This design was run with a modified .lib file in place of the original IHP SG13G2 PDK's. Gate delays, capacitances and power were changed (see the excerpt below), so these are not the results of the original IHP SG13G2. The PDK's .lef, .gds and wire RC files are unchanged.

### config.mk
export PLATFORM = ihp-sg13g2
export DESIGN_NAME = multicycle_processor_flat
export DESIGN_NICKNAME = d
export VERILOG_FILES = /design/src/rtl/multicycle_processor_if.sv /design/src/rtl/multicycle_processor.sv /design/src/flat_wrapper.sv
export SDC_FILE = /design/constraint.sdc
export NUM_CORES = 2
export LEC_CHECK = 0
export ABC_AREA = 1
export BUFFER_PORTS_ARGS = -buffer_cell sg13g2_buf_2
export CAP_MARGIN = 25
export CORE_MARGIN = 30
export CORE_UTILIZATION = 31
export DETAILED_ROUTE_END_ITERATION = 8
export GPL_ROUTABILITY_DRIVEN = 0
export LIB_FILES = /design/modified/sg13g2_stdcell_typ_1p20V_25C.lib
export PLACE_DENSITY_LB_ADDON = 0.08
export SYNTH_ARGS = -nofsm -noshare
export SYNTH_HDL_FRONTEND = slang
export SYNTH_SLANG_ARGS = --single-unit
### constraint.sdc
create_clock -name clk -period 6 [get_ports clk]
set_input_delay 0 -clock clk [delete_from_list [all_inputs] [get_ports clk]]
set_output_delay 0 -clock clk [all_outputs]
set_load 0.01 [all_outputs]
### src/rtl/multicycle_processor_if.sv
// Memory bus shared by instruction fetch and data access.
// master (core): drives mem_req, mem_we, mem_addr, mem_wdata; samples mem_rdata, mem_ready.
// slave (memory): the reverse. An access completes on the rising edge where
// mem_req and mem_ready are both high.
interface multicycle_processor_if #(
    parameter int unsigned WORD_SIZE  = 32,
    parameter int unsigned ADDR_WIDTH = 10
);
    logic                  mem_req;
    logic                  mem_we;
    logic [ADDR_WIDTH-1:0] mem_addr;
    logic [WORD_SIZE-1:0]  mem_wdata;
    logic [WORD_SIZE-1:0]  mem_rdata;
    logic                  mem_ready;

    modport master (
        output mem_req, mem_we, mem_addr, mem_wdata,
        input  mem_rdata, mem_ready
    );

    modport slave (
        input  mem_req, mem_we, mem_addr, mem_wdata,
        output mem_rdata, mem_ready
    );
endinterface

### src/rtl/multicycle_processor.sv
// Multi-cycle MIPS-subset core: one shared ALU, one shared memory port with
// req/ready handshake, internal register file.
// Ports:
//   clk, rst (async, active-low)
//   mem_bus        memory master port (see multicycle_processor_if)
//   prog_count     PC of the instruction in flight
//   instr_opcode   IR[31:26]
//   write_reg_*    register-file write strobe, address and data (combinational)
//   instr_retired  pulse in the final cycle of each instruction
//   halted/illegal sticky halt status; illegal marks bad opcode/funct/alignment
module multicycle_processor #(
    parameter int unsigned WORD_SIZE  = 32,
    parameter int unsigned ADDR_WIDTH = 10,
    parameter int unsigned RESET_PC   = 0,
    parameter int unsigned NUM_REGS   = 32
) (
    input  logic                       clk,
    input  logic                       rst,
    multicycle_processor_if.master     mem_bus,
    output logic [WORD_SIZE-1:0]       prog_count,
    output logic [5:0]                 instr_opcode,
    output logic [4:0]                 write_reg_addr,
    output logic [WORD_SIZE-1:0]       write_reg_data,
    output logic                       reg_write_en,
    output logic                       instr_retired,
    output logic                       halted,
    output logic                       illegal
);
    localparam int unsigned RW = $clog2(NUM_REGS);

    localparam logic [5:0] OP_RTYPE = 6'b000000;
    localparam logic [5:0] OP_LW    = 6'b100011;
    localparam logic [5:0] OP_SW    = 6'b101011;
    localparam logic [5:0] OP_BEQ   = 6'b000100;
    localparam logic [5:0] OP_ADDI  = 6'b001000;
    localparam logic [5:0] OP_J     = 6'b000010;
    localparam logic [5:0] OP_HALT  = 6'b111111;

    localparam logic [5:0] FN_ADD = 6'b100000;
    localparam logic [5:0] FN_SUB = 6'b100010;
    localparam logic [5:0] FN_AND = 6'b100100;
    localparam logic [5:0] FN_OR  = 6'b100101;
    localparam logic [5:0] FN_NOR = 6'b100111;
    localparam logic [5:0] FN_SLT = 6'b101010;

    typedef enum logic [2:0] {
        S_FETCH, S_DECODE, S_EXEC, S_MEM, S_WB, S_HALT
    } state_e;

    typedef enum logic [2:0] {
        ALU_ADD, ALU_SUB, ALU_AND, ALU_OR, ALU_NOR, ALU_SLT
    } alu_fn_e;

    state_e               state_q, state_d;
    logic [WORD_SIZE-1:0] pc_q, pc_d;
    logic [WORD_SIZE-1:0] ir_q, ir_d;
    logic [WORD_SIZE-1:0] a_q, a_d;
    logic [WORD_SIZE-1:0] b_q, b_d;
    logic [WORD_SIZE-1:0] alu_q, alu_d;
    logic [WORD_SIZE-1:0] mdr_q, mdr_d;
    logic                 illegal_q, illegal_d;
    logic [WORD_SIZE-1:0] rf_q [NUM_REGS];

    logic [5:0]           opcode, funct;
    logic [RW-1:0]        rs_idx, rt_idx, rd_idx;
    logic [WORD_SIZE-1:0] imm_sext, pc_plus4, jump_tgt;
    logic                 op_legal;

    logic [WORD_SIZE-1:0] alu_a, alu_b, alu_y;
    alu_fn_e              alu_fn;

    logic                  req_c, we_c, retire_c, rf_we_c;
    logic [ADDR_WIDTH-1:0] addr_c;
    logic [RW-1:0]         rf_waddr_c;
    logic [WORD_SIZE-1:0]  rf_wdata_c;

    assign opcode   = ir_q[31:26];
    assign funct    = ir_q[5:0];
    assign rs_idx   = ir_q[21 +: RW];
    assign rt_idx   = ir_q[16 +: RW];
    assign rd_idx   = ir_q[11 +: RW];
    assign imm_sext = {{(WORD_SIZE-16){ir_q[15]}}, ir_q[15:0]};
    assign pc_plus4 = pc_q + WORD_SIZE'(4);
    assign jump_tgt = {pc_plus4[WORD_SIZE-1:28], ir_q[25:0], 2'b00};

    always_comb begin
        op_legal = 1'b0;
        unique case (opcode)
            OP_RTYPE: op_legal = (funct == FN_ADD) || (funct == FN_SUB) ||
                                 (funct == FN_AND) || (funct == FN_OR)  ||
                                 (funct == FN_NOR) || (funct == FN_SLT);
            OP_LW, OP_SW, OP_BEQ, OP_ADDI, OP_J, OP_HALT: op_legal = 1'b1;
            default: op_legal = 1'b0;
        endcase
    end

    // Single shared ALU: computes the branch target in DECODE, the
    // register/immediate result or effective address in EXEC.
    always_comb begin
        alu_a  = a_q;
        alu_b  = imm_sext;
        alu_fn = ALU_ADD;
        if (state_q == S_DECODE) begin
            alu_a = pc_plus4;
            alu_b = imm_sext << 2;
        end else if (opcode == OP_RTYPE) begin
            alu_b = b_q;
            unique case (funct)
                FN_SUB:  alu_fn = ALU_SUB;
                FN_AND:  alu_fn = ALU_AND;
                FN_OR:   alu_fn = ALU_OR;
                FN_NOR:  alu_fn = ALU_NOR;
                FN_SLT:  alu_fn = ALU_SLT;
                default: alu_fn = ALU_ADD;
            endcase
        end
    end

    always_comb begin
        alu_y = '0;
        unique case (alu_fn)
            ALU_ADD: alu_y = alu_a + alu_b;
            ALU_SUB: alu_y = alu_a - alu_b;
            ALU_AND: alu_y = alu_a & alu_b;
            ALU_OR:  alu_y = alu_a | alu_b;
            ALU_NOR: alu_y = ~(alu_a | alu_b);
            ALU_SLT: alu_y = {{(WORD_SIZE-1){1'b0}}, $signed(alu_a) < $signed(alu_b)};
            default: alu_y = '0;
        endcase
    end

    always_comb begin
        state_d    = state_q;
        pc_d       = pc_q;
        ir_d       = ir_q;
        a_d        = a_q;
        b_d        = b_q;
        alu_d      = alu_q;
        mdr_d      = mdr_q;
        illegal_d  = illegal_q;
        req_c      = 1'b0;
        we_c       = 1'b0;
        addr_c     = pc_q[ADDR_WIDTH-1:0];
        retire_c   = 1'b0;
        rf_we_c    = 1'b0;
        rf_waddr_c = (opcode == OP_RTYPE) ? rd_idx : rt_idx;
        rf_wdata_c = (opcode == OP_LW) ? mdr_q : alu_q;

        unique case (state_q)
            S_FETCH: begin
                req_c = 1'b1;
                if (mem_bus.mem_ready) begin
                    ir_d    = mem_bus.mem_rdata;
                    state_d = S_DECODE;
                end
            end
            S_DECODE: begin
                a_d   = rf_q[rs_idx];
                b_d   = rf_q[rt_idx];
                alu_d = alu_y;
                if (!op_legal) begin
                    illegal_d = 1'b1;
                    state_d   = S_HALT;
                end else if (opcode == OP_HALT) begin
                    state_d = S_HALT;
                end else if (opcode == OP_J) begin
                    pc_d     = jump_tgt;
                    retire_c = 1'b1;
                    state_d  = S_FETCH;
                end else begin
                    state_d = S_EXEC;
                end
            end
            S_EXEC: begin
                if (opcode == OP_BEQ) begin
                    // ALUOut still holds the branch target from DECODE.
                    pc_d     = (a_q == b_q) ? alu_q : pc_plus4;
                    retire_c = 1'b1;
                    state_d  = S_FETCH;
                end else if (opcode == OP_LW || opcode == OP_SW) begin
                    alu_d = alu_y;
                    if (alu_y[1:0] != 2'b00) begin
                        illegal_d = 1'b1;
                        state_d   = S_HALT;
                    end else begin
                        state_d = S_MEM;
                    end
                end else begin
                    alu_d   = alu_y;
                    state_d = S_WB;
                end
            end
            S_MEM: begin
                req_c  = 1'b1;
                we_c   = (opcode == OP_SW);
                addr_c = alu_q[ADDR_WIDTH-1:0];
                if (mem_bus.mem_ready) begin
                    if (opcode == OP_SW) begin
                        pc_d     = pc_plus4;
                        retire_c = 1'b1;
                        state_d  = S_FETCH;
                    end else begin
                        mdr_d   = mem_bus.mem_rdata;
                        state_d = S_WB;
                    end
                end
            end
            S_WB: begin
                rf_we_c  = (rf_waddr_c != '0);
                pc_d     = pc_plus4;
                retire_c = 1'b1;
                state_d  = S_FETCH;
            end
            S_HALT: state_d = S_HALT;
            default: state_d = S_HALT;
        endcase
    end

    always_ff @(posedge clk or negedge rst) begin
        if (!rst) begin
            state_q   <= S_FETCH;
            pc_q      <= WORD_SIZE'(RESET_PC);
            ir_q      <= '0;
            a_q       <= '0;
            b_q       <= '0;
            alu_q     <= '0;
            mdr_q     <= '0;
            illegal_q <= 1'b0;
            for (int unsigned i = 0; i < NUM_REGS; i++) rf_q[i] <= '0;
        end else begin
            state_q   <= state_d;
            pc_q      <= pc_d;
            ir_q      <= ir_d;
            a_q       <= a_d;
            b_q       <= b_d;
            alu_q     <= alu_d;
            mdr_q     <= mdr_d;
            illegal_q <= illegal_d;
            if (rf_we_c) rf_q[rf_waddr_c] <= rf_wdata_c;
        end
    end

    // Outputs are gated by rst so an access in flight is withdrawn the
    // moment reset asserts, not at the next edge.
    assign mem_bus.mem_req   = rst & req_c;
    assign mem_bus.mem_we    = rst & req_c & we_c;
    assign mem_bus.mem_addr  = rst ? addr_c : '0;
    assign mem_bus.mem_wdata = rst ? b_q : '0;

    assign prog_count     = pc_q;
    assign instr_opcode   = opcode;
    assign write_reg_addr = rst ? 5'(rf_waddr_c) : '0;
    assign write_reg_data = rst ? rf_wdata_c : '0;
    assign reg_write_en   = rst & rf_we_c;
    assign instr_retired  = rst & retire_c;
    assign halted         = rst & (state_q == S_HALT);
    assign illegal        = rst & illegal_q;
endmodule
### src/flat_wrapper.sv
// flat-port wrapper written by rule: the top's interface ports become plain ports
module multicycle_processor_flat 
#(
    parameter int unsigned WORD_SIZE  = 32,
    parameter int unsigned ADDR_WIDTH = 10,
    parameter int unsigned RESET_PC   = 0,
    parameter int unsigned NUM_REGS   = 32
)
  (clk, rst, prog_count, instr_opcode, write_reg_addr, write_reg_data, reg_write_en, instr_retired, halted, illegal, mem_bus_mem_req, mem_bus_mem_we, mem_bus_mem_addr, mem_bus_mem_wdata, mem_bus_mem_rdata, mem_bus_mem_ready);
  multicycle_processor_if #(.WORD_SIZE(WORD_SIZE), .ADDR_WIDTH(ADDR_WIDTH)) mem_bus_i ();
  input  logic clk;
  input  logic rst;
  output logic [WORD_SIZE-1:0] prog_count;
  output logic [5:0] instr_opcode;
  output logic [4:0] write_reg_addr;
  output logic [WORD_SIZE-1:0] write_reg_data;
  output logic reg_write_en;
  output logic instr_retired;
  output logic halted;
  output logic illegal;
  output wire logic [$bits(mem_bus_i.mem_req)-1:0] mem_bus_mem_req;
  output wire logic [$bits(mem_bus_i.mem_we)-1:0] mem_bus_mem_we;
  output wire logic [$bits(mem_bus_i.mem_addr)-1:0] mem_bus_mem_addr;
  output wire logic [$bits(mem_bus_i.mem_wdata)-1:0] mem_bus_mem_wdata;
  input wire logic [$bits(mem_bus_i.mem_rdata)-1:0] mem_bus_mem_rdata;
  input wire logic [$bits(mem_bus_i.mem_ready)-1:0] mem_bus_mem_ready;
  assign mem_bus_mem_req = mem_bus_i.mem_req;
  assign mem_bus_mem_we = mem_bus_i.mem_we;
  assign mem_bus_mem_addr = mem_bus_i.mem_addr;
  assign mem_bus_mem_wdata = mem_bus_i.mem_wdata;
  assign mem_bus_i.mem_rdata = mem_bus_mem_rdata;
  assign mem_bus_i.mem_ready = mem_bus_mem_ready;
  multicycle_processor #(.WORD_SIZE(WORD_SIZE), .ADDR_WIDTH(ADDR_WIDTH), .RESET_PC(RESET_PC), .NUM_REGS(NUM_REGS)) u_core (.clk(clk), .rst(rst), .mem_bus(mem_bus_i), .prog_count(prog_count), .instr_opcode(instr_opcode), .write_reg_addr(write_reg_addr), .write_reg_data(write_reg_data), .reg_write_en(reg_write_en), .instr_retired(instr_retired), .halted(halted), .illegal(illegal));
endmodule
### ihp-sg13g2_excerpts/config.mk
# Excerpt of ihp-sg13g2/config.mk
# The design's config.mk overrides what is set with ?=.
export DONT_USE_CELLS += \
sg13g2_lgcp_1 \
sg13g2_sighold \
sg13g2_slgcp_1 \
sg13g2_dfrbp_2
export CORE_MARGIN ?= 17.5
export PLACE_DENSITY ?= 0.65
export MIN_ROUTING_LAYER    ?= Metal2
export MAX_ROUTING_LAYER    ?= Metal5
### ihp-sg13g2_excerpts/tech.lef
# Excerpt of ihp-sg13g2/lef/sg13g2_tech.lef
LAYER Metal2
  TYPE ROUTING ;
  DIRECTION VERTICAL ;
  PITCH 0.48 ;
  WIDTH 0.20 ;
END Metal2
LAYER Metal3
  TYPE ROUTING ;
  DIRECTION HORIZONTAL ;
  PITCH 0.42 ;
  WIDTH 0.20 ;
END Metal3
LAYER Metal4
  TYPE ROUTING ;
  DIRECTION VERTICAL ;
  PITCH 0.48 ;
  WIDTH 0.20 ;
END Metal4
LAYER Metal5
  TYPE ROUTING ;
  DIRECTION HORIZONTAL ;
  PITCH 0.42 ;
  WIDTH 0.20 ;
END Metal5
# Excerpt of ihp-sg13g2/lef/sg13g2_stdcell.lef
SITE CoreSite
  CLASS CORE ;
  SIZE 0.48 BY 3.78 ;
END CoreSite
### ihp-sg13g2_excerpts/setRC.tcl
# Excerpt of ihp-sg13g2/setRC.tcl
# kohm/um and pF/um, for estimates until the routed wires are extracted.
set_layer_rc -layer Metal2 -resistance 2.53519E-03 -capacitance 1.69121E-04
set_layer_rc -layer Metal3 -resistance 1.54329E-03 -capacitance 1.82832E-04
set_layer_rc -layer Metal4 -resistance 6.31424E-04 -capacitance 1.66454E-04
set_layer_rc -layer Metal5 -resistance 6.84051E-04 -capacitance 8.57431E-05
set_wire_rc -signal -resistance 2.07259E-03 -capacitance 1.73072E-04
set_wire_rc -clock -resistance 2.48603E-03 -capacitance 1.44812E-04
### ihp-sg13g2_excerpts/modified/cells.lib
/* modified .lib: these are not the original PDK's values */
/* An excerpt, not the whole library; the values are the modified ones that the flow read. It holds,
   for a selection of cell families, the type with the most total area after synthesis. Some cells
   of the worst setup path after synthesis are included. Delay tables are given for some arcs of
   that path, cut to the rows and columns near its slews and loads. Further tables are examples,
   with their first few index points only. Other cells, attributes and tables are omitted. */
/* /design/modified/sg13g2_stdcell_typ_1p20V_25C.lib (modified) */
library (sg13g2_stdcell_typ_1p20V_25C) {
  delay_model : table_lookup;
  capacitive_load_unit (1,pf);
  leakage_power_unit : "1pW";
  time_unit : "1ns";
  voltage_unit : "1V";
  nom_voltage : 1.2;
  power_lut_template (POWER_7x7ds1) {
    variable_1 : input_transition_time;
    variable_2 : total_output_net_capacitance;
  }
  lu_table_template (TIMING_DELAY_7x7ds1) {
    variable_1 : input_net_transition;
    variable_2 : total_output_net_capacitance;
  }
  power_lut_template (passive_POWER_7x1ds1) {
    variable_1 : input_transition_time;
  }
  cell (sg13g2_a21oi_1) {
    area : 9.072;
    cell_leakage_power : 212.927;
    pin (Y) {
      direction : "output";
      function : "!((A1*A2)+B1)";
      max_capacitance : 0.3;
      timing () {
        related_pin : "A1";
        timing_sense : negative_unate;
        timing_type : combinational;
        cell_rise (TIMING_DELAY_7x7ds1) {
          index_1 ("0.0186, 0.0966");
          index_2 ("0.001, 0.0234, 0.039");
          values ( \
            "0.0342444, 0.130453, 0.196177", \
            "0.0530329, 0.154148, 0.220182" \
          );
        }
      }
    }
    pin (A1) {
      direction : "input";
      capacitance : 0.0030742;
      rise_capacitance : 0.00304564;
      fall_capacitance : 0.00310276;
    }
    pin (A2) {
      direction : "input";
      capacitance : 0.00311048;
      rise_capacitance : 0.00315774;
      fall_capacitance : 0.00306322;
    }
    pin (B1) {
      direction : "input";
      capacitance : 0.00293586;
      rise_capacitance : 0.00300778;
      fall_capacitance : 0.00286395;
    }
  }
  cell (sg13g2_and3_1) {
    area : 12.7008;
    cell_leakage_power : 318.257;
    pin (X) {
      direction : "output";
      function : "(A*B*C)";
      max_capacitance : 0.3;
      timing () {
        related_pin : "A";
        timing_sense : positive_unate;
        timing_type : combinational;
        cell_rise (TIMING_DELAY_7x7ds1) {
          index_1 ("0.0186, 0.0966, 0.174");
          index_2 ("0.001, 0.0234, 0.039");
          values ( \
            "0.0683243, 0.125786, 0.159198", \
            "0.092492, 0.150342, 0.183972", \
            "0.110085, 0.169102, 0.202749" \
          );
        }
      }
    }
    pin (A) {
      direction : "input";
      capacitance : 0.00225679;
      rise_capacitance : 0.00225045;
      fall_capacitance : 0.00226312;
    }
    pin (B) {
      direction : "input";
      capacitance : 0.00223782;
      rise_capacitance : 0.00227531;
      fall_capacitance : 0.00220034;
    }
    pin (C) {
      direction : "input";
      capacitance : 0.00224501;
      rise_capacitance : 0.00229318;
      fall_capacitance : 0.00219683;
    }
  }
  cell (sg13g2_buf_1) {
    area : 7.2576;
    cell_leakage_power : 229.459;
    pin (X) {
      direction : "output";
      function : "A";
      max_capacitance : 0.3;
    }
    pin (A) {
      direction : "input";
      capacitance : 0.00162964;
      rise_capacitance : 0.00165077;
      fall_capacitance : 0.00160852;
    }
  }
  cell (sg13g2_buf_8) {
    area : 23.5872;
    pin (X) {
      direction : "output";
      function : "A";
      max_capacitance : 2.4;
      timing () {
        related_pin : "A";
        timing_sense : positive_unate;
        timing_type : combinational;
        cell_rise (TIMING_DELAY_7x7ds1) {
          index_1 ("0.0186, 0.0966");
          index_2 ("0.001, 0.1872, 0.312");
          values ( \
            "0.0480485, 0.110691, 0.148417", \
            "0.0805635, 0.144218, 0.181815" \
          );
        }
      }
    }
    pin (A) {
      direction : "input";
      capacitance : 0.00616736;
      rise_capacitance : 0.00627037;
      fall_capacitance : 0.00606436;
    }
  }
  cell (sg13g2_dfrbpq_1) {
    area : 48.9888;
    cell_leakage_power : 1092.5;
    pin (Q) {
      direction : "output";
      function : "IQ";
      max_capacitance : 0.3;
      timing () {
        related_pin : "CLK";
        timing_sense : non_unate;
        timing_type : rising_edge;
        cell_rise (TIMING_DELAY_7x7ds1) {
          index_1 ("0.0186, 0.0966, 0.174");
          index_2 ("0.001, 0.0234, 0.039");
          values ( \
            "0.12036, 0.170598, 0.203951", \
            "0.14929, 0.199971, 0.233413", \
            "0.169055, 0.219643, 0.253077" \
          );
        }
      }
    }
    pin (CLK) {
      direction : "input";
      capacitance : 0.00279738;
      rise_capacitance : 0.00299904;
      fall_capacitance : 0.0025621;
      internal_power () {
        rise_power (passive_POWER_7x1ds1) {
          index_1 ("0.0186, 0.0966, 0.174");
          values ( \
            "0.015576, 0.0150313, 0.0150685" \
          );
        }
      }
    }
    pin (D) {
      direction : "input";
      capacitance : 0.00143382;
      rise_capacitance : 0.00142363;
      fall_capacitance : 0.00144402;
    }
    pin (RESET_B) {
      direction : "input";
      capacitance : 0.00513753;
      rise_capacitance : 0.00514756;
      fall_capacitance : 0.00512916;
    }
    ff (IQ,IQN) {
      clear : "RESET_B'";
      clocked_on : "CLK";
      next_state : "D";
    }
  }
  cell (sg13g2_inv_1) {
    area : 5.4432;
    cell_leakage_power : 145.537;
    pin (Y) {
      direction : "output";
      function : "!(A)";
      max_capacitance : 0.3;
    }
    pin (A) {
      direction : "input";
      capacitance : 0.00240866;
      rise_capacitance : 0.00245213;
      fall_capacitance : 0.0023652;
    }
  }
  cell (sg13g2_inv_2) {
    area : 7.2576;
    pin (Y) {
      direction : "output";
      function : "!(A)";
      max_capacitance : 0.6;
      timing () {
        related_pin : "A";
        timing_sense : negative_unate;
        timing_type : combinational;
        cell_fall (TIMING_DELAY_7x7ds1) {
          index_1 ("0.0186, 0.0966");
          index_2 ("0.001, 0.0468");
          values ( \
            "0.0166107, 0.0688002", \
            "0.0328494, 0.112559" \
          );
        }
      }
    }
    pin (A) {
      direction : "input";
      capacitance : 0.0047669;
      rise_capacitance : 0.00485218;
      fall_capacitance : 0.00468161;
    }
  }
  cell (sg13g2_mux2_1) {
    area : 18.144;
    cell_leakage_power : 310.387;
    pin (X) {
      direction : "output";
      function : "(!S*A0)+(S*A1)";
      max_capacitance : 0.3;
      timing () {
        related_pin : "A0";
        timing_sense : positive_unate;
        timing_type : combinational;
        cell_rise (TIMING_DELAY_7x7ds1) {
          index_1 ("0.0186, 0.0966");
          index_2 ("0.001, 0.0234");
          values ( \
            "0.0513233, 0.0972002", \
            "0.0743939, 0.120487" \
          );
        }
      }
    }
    pin (A0) {
      direction : "input";
      capacitance : 0.00194638;
      rise_capacitance : 0.00197611;
      fall_capacitance : 0.00191666;
    }
    pin (A1) {
      direction : "input";
      capacitance : 0.00201923;
      rise_capacitance : 0.00204883;
      fall_capacitance : 0.00198962;
    }
    pin (S) {
      direction : "input";
      capacitance : 0.00353522;
      rise_capacitance : 0.00356761;
      fall_capacitance : 0.00350282;
    }
  }
  cell (sg13g2_nand2_1) {
    area : 7.2576;
    cell_leakage_power : 186.052;
    pin (Y) {
      direction : "output";
      function : "!(A*B)";
      max_capacitance : 0.3;
      internal_power () {
        related_pin : "B";
        rise_power (POWER_7x7ds1) {
          index_1 ("0.0186, 0.0966, 0.174");
          index_2 ("0.001, 0.0234");
          values ( \
            "0.00224424, 0.00241398", \
            "0.00206872, 0.00225736", \
            "0.00220257, 0.00218641" \
          );
        }
      }
    }
    pin (A) {
      direction : "input";
      capacitance : 0.00268391;
      rise_capacitance : 0.00272271;
      fall_capacitance : 0.00264512;
    }
    pin (B) {
      direction : "input";
      capacitance : 0.00276965;
      rise_capacitance : 0.00287931;
      fall_capacitance : 0.00265999;
    }
  }
  cell (sg13g2_nand2_2) {
    area : 10.8864;
    pin (Y) {
      direction : "output";
      function : "!(A*B)";
      max_capacitance : 0.6;
      timing () {
        related_pin : "A";
        timing_sense : negative_unate;
        timing_type : combinational;
        cell_fall (TIMING_DELAY_7x7ds1) {
          index_1 ("0.0186, 0.0966, 0.174");
          index_2 ("0.001, 0.0468, 0.078");
          values ( \
            "0.0177658, 0.0822317, 0.12479", \
            "0.0311451, 0.108726, 0.151802", \
            "0.038694, 0.13174, 0.177458" \
          );
        }
      }
    }
    pin (A) {
      direction : "input";
      capacitance : 0.00520021;
      rise_capacitance : 0.00528632;
      fall_capacitance : 0.0051141;
    }
    pin (B) {
      direction : "input";
      capacitance : 0.00531321;
      rise_capacitance : 0.00553565;
      fall_capacitance : 0.00509077;
    }
  }
  cell (sg13g2_nor2_1) {
    area : 7.2576;
    cell_leakage_power : 120.239;
    pin (Y) {
      direction : "output";
      function : "!(A+B)";
      max_capacitance : 0.3;
    }
    pin (A) {
      direction : "input";
      capacitance : 0.00273661;
      rise_capacitance : 0.00271096;
      fall_capacitance : 0.00276226;
    }
    pin (B) {
      direction : "input";
      capacitance : 0.00262715;
      rise_capacitance : 0.00269349;
      fall_capacitance : 0.00256081;
    }
  }
  cell (sg13g2_nor2b_2) {
    area : 12.7008;
    pin (Y) {
      direction : "output";
      function : "!(A+!B_N)";
      max_capacitance : 0.6;
      timing () {
        related_pin : "A";
        timing_sense : negative_unate;
        timing_type : combinational;
        cell_fall (TIMING_DELAY_7x7ds1) {
          index_1 ("0.0186, 0.0966, 0.174");
          index_2 ("0.001, 0.0468");
          values ( \
            "0.0130339, 0.0495377", \
            "0.0255421, 0.0795678", \
            "0.0321238, 0.102151" \
          );
        }
      }
    }
    pin (A) {
      direction : "input";
      capacitance : 0.00510449;
      rise_capacitance : 0.00524518;
      fall_capacitance : 0.0049638;
    }
    pin (B_N) {
      direction : "input";
      capacitance : 0.00241242;
      rise_capacitance : 0.00245252;
      fall_capacitance : 0.00237233;
    }
  }
  cell (sg13g2_o21ai_1) {
    area : 9.072;
    cell_leakage_power : 179.829;
    pin (Y) {
      direction : "output";
      function : "!((A1+A2)*B1)";
      max_capacitance : 0.3;
      timing () {
        related_pin : "A1";
        timing_sense : negative_unate;
        timing_type : combinational;
        cell_rise (TIMING_DELAY_7x7ds1) {
          index_1 ("0.0186, 0.0966");
          index_2 ("0.001, 0.0234, 0.039");
          values ( \
            "0.0401049, 0.134176, 0.19859", \
            "0.057209, 0.153619, 0.218203" \
          );
        }
      }
      internal_power () {
        related_pin : "B1";
        rise_power (POWER_7x7ds1) {
          index_1 ("0.0186, 0.0966, 0.174");
          index_2 ("0.001, 0.0234");
          values ( \
            "0.00239933, 0.00312693", \
            "0.00218205, 0.00279254", \
            "0.00239212, 0.0025876" \
          );
        }
      }
    }
    pin (A1) {
      direction : "input";
      capacitance : 0.00310183;
      rise_capacitance : 0.00318705;
      fall_capacitance : 0.00301661;
    }
    pin (A2) {
      direction : "input";
      capacitance : 0.00307335;
      rise_capacitance : 0.00324534;
      fall_capacitance : 0.00290137;
    }
    pin (B1) {
      direction : "input";
      capacitance : 0.00295286;
      rise_capacitance : 0.00303565;
      fall_capacitance : 0.00287007;
    }
  }
  cell (sg13g2_or2_1) {
    area : 9.072;
    cell_leakage_power : 233.237;
    pin (X) {
      direction : "output";
      function : "(A+B)";
      max_capacitance : 0.3;
      timing () {
        related_pin : "A";
        timing_sense : positive_unate;
        timing_type : combinational;
        cell_rise (TIMING_DELAY_7x7ds1) {
          index_1 ("0.0186, 0.0966, 0.174");
          index_2 ("0.001, 0.0234, 0.039");
          values ( \
            "0.0484754, 0.105213, 0.142566", \
            "0.0804361, 0.137624, 0.175022", \
            "0.101047, 0.158983, 0.196346" \
          );
        }
      }
    }
    pin (A) {
      direction : "input";
      capacitance : 0.00175281;
      rise_capacitance : 0.0017461;
      fall_capacitance : 0.00175951;
    }
    pin (B) {
      direction : "input";
      capacitance : 0.00163096;
      rise_capacitance : 0.00166776;
      fall_capacitance : 0.00159414;
    }
  }
  cell (sg13g2_xnor2_1) {
    area : 14.5152;
    cell_leakage_power : 405.115;
    pin (Y) {
      direction : "output";
      function : "!(A^B)";
      max_capacitance : 0.3;
      timing () {
        related_pin : "A";
        timing_sense : non_unate;
        timing_type : combinational;
        cell_rise (TIMING_DELAY_7x7ds1) {
          index_1 ("0.0186, 0.0966");
          index_2 ("0.001, 0.0234, 0.039");
          values ( \
            "0.0495005, 0.169638, 0.251476", \
            "0.0745634, 0.198911, 0.28108" \
          );
        }
      }
    }
    pin (A) {
      direction : "input";
      capacitance : 0.00545314;
      rise_capacitance : 0.00548533;
      fall_capacitance : 0.00542094;
    }
    pin (B) {
      direction : "input";
      capacitance : 0.00493566;
      rise_capacitance : 0.00495632;
      fall_capacitance : 0.004915;
    }
  }
}
# results with the modified .lib
# [The excerpt's cells in the synthesized netlist]
[synth_cells_by_type] cell="dfrbpq_1" n=1188 area_um2=58198.7
[synth_cells_by_type] cell="o21ai_1" n=1937 area_um2=17572.5
[synth_cells_by_type] cell="nand2_1" n=1551 area_um2=11256.5
[synth_cells_by_type] cell="buf_1" n=1254 area_um2=9101.0
[synth_cells_by_type] cell="a21oi_1" n=906 area_um2=8219.2
[synth_cells_by_type] cell="inv_1" n=901 area_um2=4904.3
[synth_cells_by_type] cell="nor2_1" n=313 area_um2=2271.6
[synth_cells_by_type] cell="nand2_2" n=88 area_um2=958.0
[synth_cells_by_type] cell="xnor2_1" n=39 area_um2=566.1
[synth_cells_by_type] cell="buf_8" n=16 area_um2=377.4
[synth_cells_by_type] cell="and3_1" n=19 area_um2=241.3
[synth_cells_by_type] cell="nor2b_2" n=11 area_um2=139.7
[synth_cells_by_type] cell="inv_2" n=19 area_um2=137.9
[synth_cells_by_type] cell="mux2_1" n=7 area_um2=127.0
[synth_cells_by_type] cell="or2_1" n=1 area_um2=9.1
[synth_cells_by_type] cell="types not in the excerpt (20)" n=1243 area_um2=13591.2
[synth_cells_by_type] cell="total" n=9493 area_um2=127671.6

# [Cell delays on the worst setup path before layout]
# Ideal clock, no wire load.
[synth_path_start] path_type="reg-to-reg" launch_clock_arrival_ns=0.0000
[synth_arcs] cell="dfrbpq_1" pins="CLK->Q" edge_in_out="rise->rise" input_transition_ns=0.0000 fanout=2 output_load_pF=0.0163 cell_delay_ns=0.1476 t_out_ns=0.1476
[synth_arcs] cell="buf_8" pins="A->X" edge_in_out="rise->rise" input_transition_ns=0.0583 fanout=3 output_load_pF=0.0130 cell_delay_ns=0.0687 t_out_ns=0.2163
[synth_arcs] cell="nand2_2" pins="B->Y" edge_in_out="rise->fall" input_transition_ns=0.0190 fanout=3 output_load_pF=0.0123 cell_delay_ns=0.0373 t_out_ns=0.2537
[synth_arcs] cell="nor3_2" pins="C->Y" edge_in_out="fall->rise" input_transition_ns=0.0310 fanout=3 output_load_pF=0.0130 cell_delay_ns=0.0678 t_out_ns=0.3215
[synth_arcs] cell="nand2_2" pins="A->Y" edge_in_out="rise->fall" input_transition_ns=0.0763 fanout=2 output_load_pF=0.0098 cell_delay_ns=0.0420 t_out_ns=0.3634
[synth_arcs] cell="nor2_2" pins="B->Y" edge_in_out="fall->rise" input_transition_ns=0.0327 fanout=2 output_load_pF=0.0076 cell_delay_ns=0.0360 t_out_ns=0.3995
[synth_arcs] cell="inv_2" pins="A->Y" edge_in_out="rise->fall" input_transition_ns=0.0334 fanout=1 output_load_pF=0.0049 cell_delay_ns=0.0246 t_out_ns=0.4241
[synth_arcs] cell="nor2_2" pins="B->Y" edge_in_out="fall->rise" input_transition_ns=0.0158 fanout=3 output_load_pF=0.0129 cell_delay_ns=0.0432 t_out_ns=0.4672
[synth_arcs] cell="nand2_2" pins="A->Y" edge_in_out="rise->fall" input_transition_ns=0.0472 fanout=2 output_load_pF=0.0098 cell_delay_ns=0.0360 t_out_ns=0.5033
[synth_arcs] cell="nor2_2" pins="B->Y" edge_in_out="fall->rise" input_transition_ns=0.0296 fanout=1 output_load_pF=0.0048 cell_delay_ns=0.0299 t_out_ns=0.5332
[synth_arcs] cell="inv_2" pins="A->Y" edge_in_out="rise->fall" input_transition_ns=0.0260 fanout=2 output_load_pF=0.0076 cell_delay_ns=0.0260 t_out_ns=0.5592
[synth_arcs] cell="nor2_2" pins="B->Y" edge_in_out="fall->rise" input_transition_ns=0.0183 fanout=1 output_load_pF=0.0096 cell_delay_ns=0.0372 t_out_ns=0.5963
[synth_arcs] cell="[30 not listed]"
[synth_arcs] cell="nand2_2" pins="A->Y" edge_in_out="rise->fall" input_transition_ns=0.0234 fanout=2 output_load_pF=0.0077 cell_delay_ns=0.0281 t_out_ns=1.7033
[synth_arcs] cell="nand2_2" pins="A->Y" edge_in_out="fall->rise" input_transition_ns=0.0231 fanout=2 output_load_pF=0.0080 cell_delay_ns=0.0204 t_out_ns=1.7237
[synth_arcs] cell="nand2_2" pins="A->Y" edge_in_out="rise->fall" input_transition_ns=0.0206 fanout=2 output_load_pF=0.0077 cell_delay_ns=0.0276 t_out_ns=1.7513
[synth_arcs] cell="nand2_2" pins="A->Y" edge_in_out="fall->rise" input_transition_ns=0.0228 fanout=3 output_load_pF=0.0085 cell_delay_ns=0.0208 t_out_ns=1.7721
[synth_arcs] cell="nand3_1" pins="A->Y" edge_in_out="rise->fall" input_transition_ns=0.0211 fanout=2 output_load_pF=0.0078 cell_delay_ns=0.0552 t_out_ns=1.8273
[synth_arcs] cell="nand2_2" pins="A->Y" edge_in_out="fall->rise" input_transition_ns=0.0569 fanout=1 output_load_pF=0.0053 cell_delay_ns=0.0236 t_out_ns=1.8509
[synth_arcs] cell="nand2_2" pins="A->Y" edge_in_out="rise->fall" input_transition_ns=0.0182 fanout=2 output_load_pF=0.0054 cell_delay_ns=0.0239 t_out_ns=1.8748
[synth_arcs] cell="nand3_1" pins="A->Y" edge_in_out="fall->rise" input_transition_ns=0.0199 fanout=2 output_load_pF=0.0080 cell_delay_ns=0.0294 t_out_ns=1.9042
[synth_arcs] cell="nor2b_2" pins="A->Y" edge_in_out="rise->fall" input_transition_ns=0.0359 fanout=2 output_load_pF=0.0076 cell_delay_ns=0.0216 t_out_ns=1.9258
[synth_arcs] cell="nor2b_2" pins="A->Y" edge_in_out="fall->rise" input_transition_ns=0.0198 fanout=1 output_load_pF=0.0052 cell_delay_ns=0.0284 t_out_ns=1.9542
[synth_arcs] cell="nor2b_2" pins="A->Y" edge_in_out="rise->fall" input_transition_ns=0.0268 fanout=1 output_load_pF=0.0050 cell_delay_ns=0.0177 t_out_ns=1.9719
[synth_arcs] cell="nor2b_2" pins="A->Y" edge_in_out="fall->rise" input_transition_ns=0.0167 fanout=1 output_load_pF=0.0014 cell_delay_ns=0.0205 t_out_ns=1.9924
[synth_capture] t_arrival_ns=1.9924 t_required_ns=5.9118 slack_ns=3.9194

# results with the modified .lib
==> impl_metrics.env <==
export IMPL_ff2ff_setup_slack_ps=3110
export IMPL_crit_top_cell="nand2_2"
export IMPL_critPathKind="register to register"
export IMPL_wire_per_inst_microns=46.8
export IMPL_synth_top_area_cell="dfrbpq_1"
export IMPL_synth_avg_cell_area_sq_um=13.4
export IMPL_ctsHtreeMaxLevel=5
export IMPL_wl_metal3_microns=226000
export IMPL_synth_seq_cells=1188
export IMPL_ys_types=35
export IMPL_hold_class="input port to register"
export IMPL_drt_iter0_drc=5284
export IMPL_max_slew_margin_pct=65.1
export IMPL_io_pins=158
export IMPL_die_area_sq_um=492000
export IMPL_worstPathMaxFanout=8
export IMPL_first_pass_iters=5
export IMPL_synth_xor_area_share_pct=0.671
export IMPL_num_rows=169
export IMPL_wl_metal4_microns=22700
export IMPL_layout_setup_ws_ps=3110
export IMPL_die_w_microns=702
export IMPL_fin_nets=9989
export IMPL_num_fill_cells=27405
export IMPL_syn_num_nets=9528
export IMPL_rsz0062_at_grt="false"
export IMPL_slew_violations=0
export IMPL_top_layer="Metal5"
export IMPL_synthCells=9493
export IMPL_endpoint_kind="register"
export IMPL_cp_slowest_cell="buf_1"
export IMPL_fmax_ghz=0.346
export IMPL_ys_seq_area_share_pct=45.6
export IMPL_worst_setup_path_start_kind="register"
export IMPL_cts_root_buf="buf_16"
export IMPL_min_delay_path_depth=4
export IMPL_drv_fanout=1
export IMPL_core_region_area_sq_um=410000
export IMPL_period_needed_ps=2890
export IMPL_hpwlAfterDp_microns=367000
export IMPL_via_per_inst=7.15
export IMPL_cts_tree="built"
export IMPL_max_cap_violations=0
export IMPL_dp_cells=9696
export IMPL_yosysWarnings=1
export IMPL_skew_ps=26.2
export IMPL_p_leak_uw=24.4
export IMPL_die_y_microns=702
export IMPL_holdPathEnd="u_core.ir_q[2]$_DFFE_PN0P_"
export IMPL_cts_sinks=1188
export IMPL_grt_pass1_vias=69564
export IMPL_routed_wl_microns=466000
export IMPL_io_buffers=157
export IMPL_synth_compound_area_share_pct=25.1
export IMPL_r2r_start="u_core.state_q[0]$_DFFE_PN0P_"
export IMPL_final_setup_viol_count=0
export IMPL_numCtsBuffers=198
export IMPL_period_share_pct=48.1
export IMPL_antenna_found_initial=1
export IMPL_syn_cell_area_sq_um=128000
export IMPL_power_density_nw_per_um2=174
export IMPL_multi_input_area_sq_um=54700
export IMPL_setup_tns_ps=0
export IMPL_drive_gt1_share_pct=5.46
export IMPL_clockBufferDepth=4
export IMPL_run_status="finished with violations"
export IMPL_tightest_slew_ps=876
export IMPL_synth_top_area_share_pct=45.6
export IMPL_final_util_pct=34.1
export IMPL_overflow=0
export IMPL_crit_family="simple AND/OR/NAND/NOR gates"
export IMPL_ir_drop_mv=10.5
export IMPL_grt_max_degree=17
export IMPL_min_from="mem_bus_mem_rdata[2]"
export IMPL_reg2reg_depth=43
export IMPL_syn_to_final_growth_pct=9.30
export IMPL_initial_core_util_pct=31.2
export IMPL_metal2_length_microns=216000
export IMPL_clk_latency_ps=370
export IMPL_route_detailed_drc=0
export IMPL_antenna_left=0
export IMPL_pre_cts_slack_ps=3180
export IMPL_regArea_sq_um=58200
export IMPL_hold_viol=0
export IMPL_violations="max-fanout violations"
export IMPL_grt_usage_pct=11.8
export IMPL_r2r_end="u_core.alu_q[29]$_DFFE_PN0P_"
export IMPL_cp_buffers_inverters=6
export IMPL_num_vias=71268
export IMPL_clkTransAtPathRegs_ps=20
export IMPL_synth_simple_area_share_pct=17.0
export IMPL_synthMuxAreaShare_pct=0.0995
export IMPL_synth_area_top_cells="dfrbpq_1 46%, o21ai_1 14%, nand2_1 8.8%"
export IMPL_required_ps=6270
export IMPL_tap_cells=0
export IMPL_synth_comb_area_leader="compound AO/OA/AOI/OAI gates"
export IMPL_crit_arrival_ps=3160
export IMPL_grt_pass1_wl_microns=636000
export IMPL_stdcell_count=9966
export IMPL_slowest_delay_ps=180
==> routing by layer <==
layer | up-vias | GRT usage [%]
Metal4 | 91 | 0.409
Metal2 | 35259 | 26.3
Metal1 | 33345 | -
Metal3 | 2573 | 20.8
Metal5 | - | 0.0672
==> how the worst max path moves through the flow <==
stage,startpoint,endpoint,cells past startpoint
3_3_place_gp,u_core.state_q[1]$_DFFE_PN0P_,u_core.illegal_q$_DFFE_PN0P_,55
6_report,u_core.state_q[0]$_DFFE_PN0P_,u_core.alu_q[29]$_DFFE_PN0P_,43
3_5_place_dp,u_core.state_q[1]$_DFFE_PN0P_,u_core.alu_q[29]$_DFFE_PN0P_,44
5_1_grt,u_core.state_q[1]$_DFFE_PN0P_,u_core.alu_q[29]$_DFFE_PN0P_,44
4_1_cts,u_core.ir_q[27]$_DFFE_PN0P_,write_reg_data[6],12
2_1_floorplan,u_core.prog_count[2]$_DFFE_PN0P_,u_core.state_q[2]$_DFFE_PN0P_,53
==> registers in the layout, indices dropped and copies added (netlist names) <==
name	cells
u_core.state_q	3
u_core.a_q	32
u_core.rf_q	992
u_core.prog_count	32
u_core.illegal_q	1
u_core.alu_q	32
u_core.ir_q	32
u_core.mdr_q	32
u_core.b_q	32
==> cells by family (layout without fill, tap and decap cells) <==
kind of cell	count (synthesis)	in the layout
buffers and inverters	2210	2682
and+or+nand+nor	2698	2698
muxes	7	7
other	0	1
AOI/OAI and AO/OA	3331	3331
DFF	1188	1188
xor gates and xnor gates	59	59
==> report_power, final <==
part / switching, uW / internal [uW]
Clock: 2520 / 6370
Combinational: 149 / 62.9
Sequential: 0 / 15100
Total: 2670 / 21500
==> timing repair <==
item / 4_1_cts / 5_1_grt
resized for setup: 0 / 0
setup buffers: 0 / 0
hold endpoints to repair: 74 / 8
hold buffers: 53 / 5
setup endpoints to repair: 0 / 0
==> Yosys cell counts (all sizes together) <==
library cell / count
nand3b: 27
buf: 1285
a221oi: 243
inv: 925
a22oi: 204
nand3: 340
nor4: 17
nand4: 19
a21o: 40
nor3: 116
and3: 19
o21ai: 1937
xnor2: 39
nand2: 1639
or2: 1
xor2: 20
and2: 6
mux2: 7
nor2b: 47
nor2: 357
dfrbpq: 1188
nand2b: 110
a21oi: 907
==> tightest hold or removal path: stages <==
cell and delay, ps:
dlygate4sd3_1 310, buf_2 60, inv_1 60, o21ai_1 40
==> layout make-up <==
type | instances | area share, %
Multi-Input combinational cell | 6095 | 39.2
Sequential cell | 1188 | 41.7
Clock buffer | 211 | 6.83
Antenna cell | 1 | 0.00390
Timing Repair Buffer | 1546 | 8.62
Inverter | 925 | 3.65
==> placed cells by master, fill, tap and decap left out, types with 11 or more instances in the layout <==
cell and count:
buf_1 1330, xnor2_1 39, a21oi_1 906, nand2b_1 106, nand3_1 340, and3_1 19, nor2b_2 11, dlygate4sd3_1 58
nor2_2 44, nor2b_1 36, nor4_1 17, a22oi_1 204, a21o_1 40, inv_2 19, buf_2 158, nor2_1 313
nand4_1 19, nand2_2 88, buf_16 209, nand3b_1 27, a221oi_1 243, xor2_1 20, inv_1 901, nor3_1 113
dfrbpq_1 1188, nand2_1 1551, o21ai_1 1937
==> stage by stage <==
step | power, uW | hold WS [ps] | instance area, sq um
2_1_floorplan | 15200 | 74.7 | 128000
3_3_place_gp | 15400 | 158 | 129000
3_5_place_dp | 15400 | 160 | 129000
4_1_cts | 24200 | 0.958 | 139000
5_1_grt | 24500 | 3.27 | 140000
6_report | 24200 | 144 | 140000
Note: power is estimated with default switching activity, not from simulation.
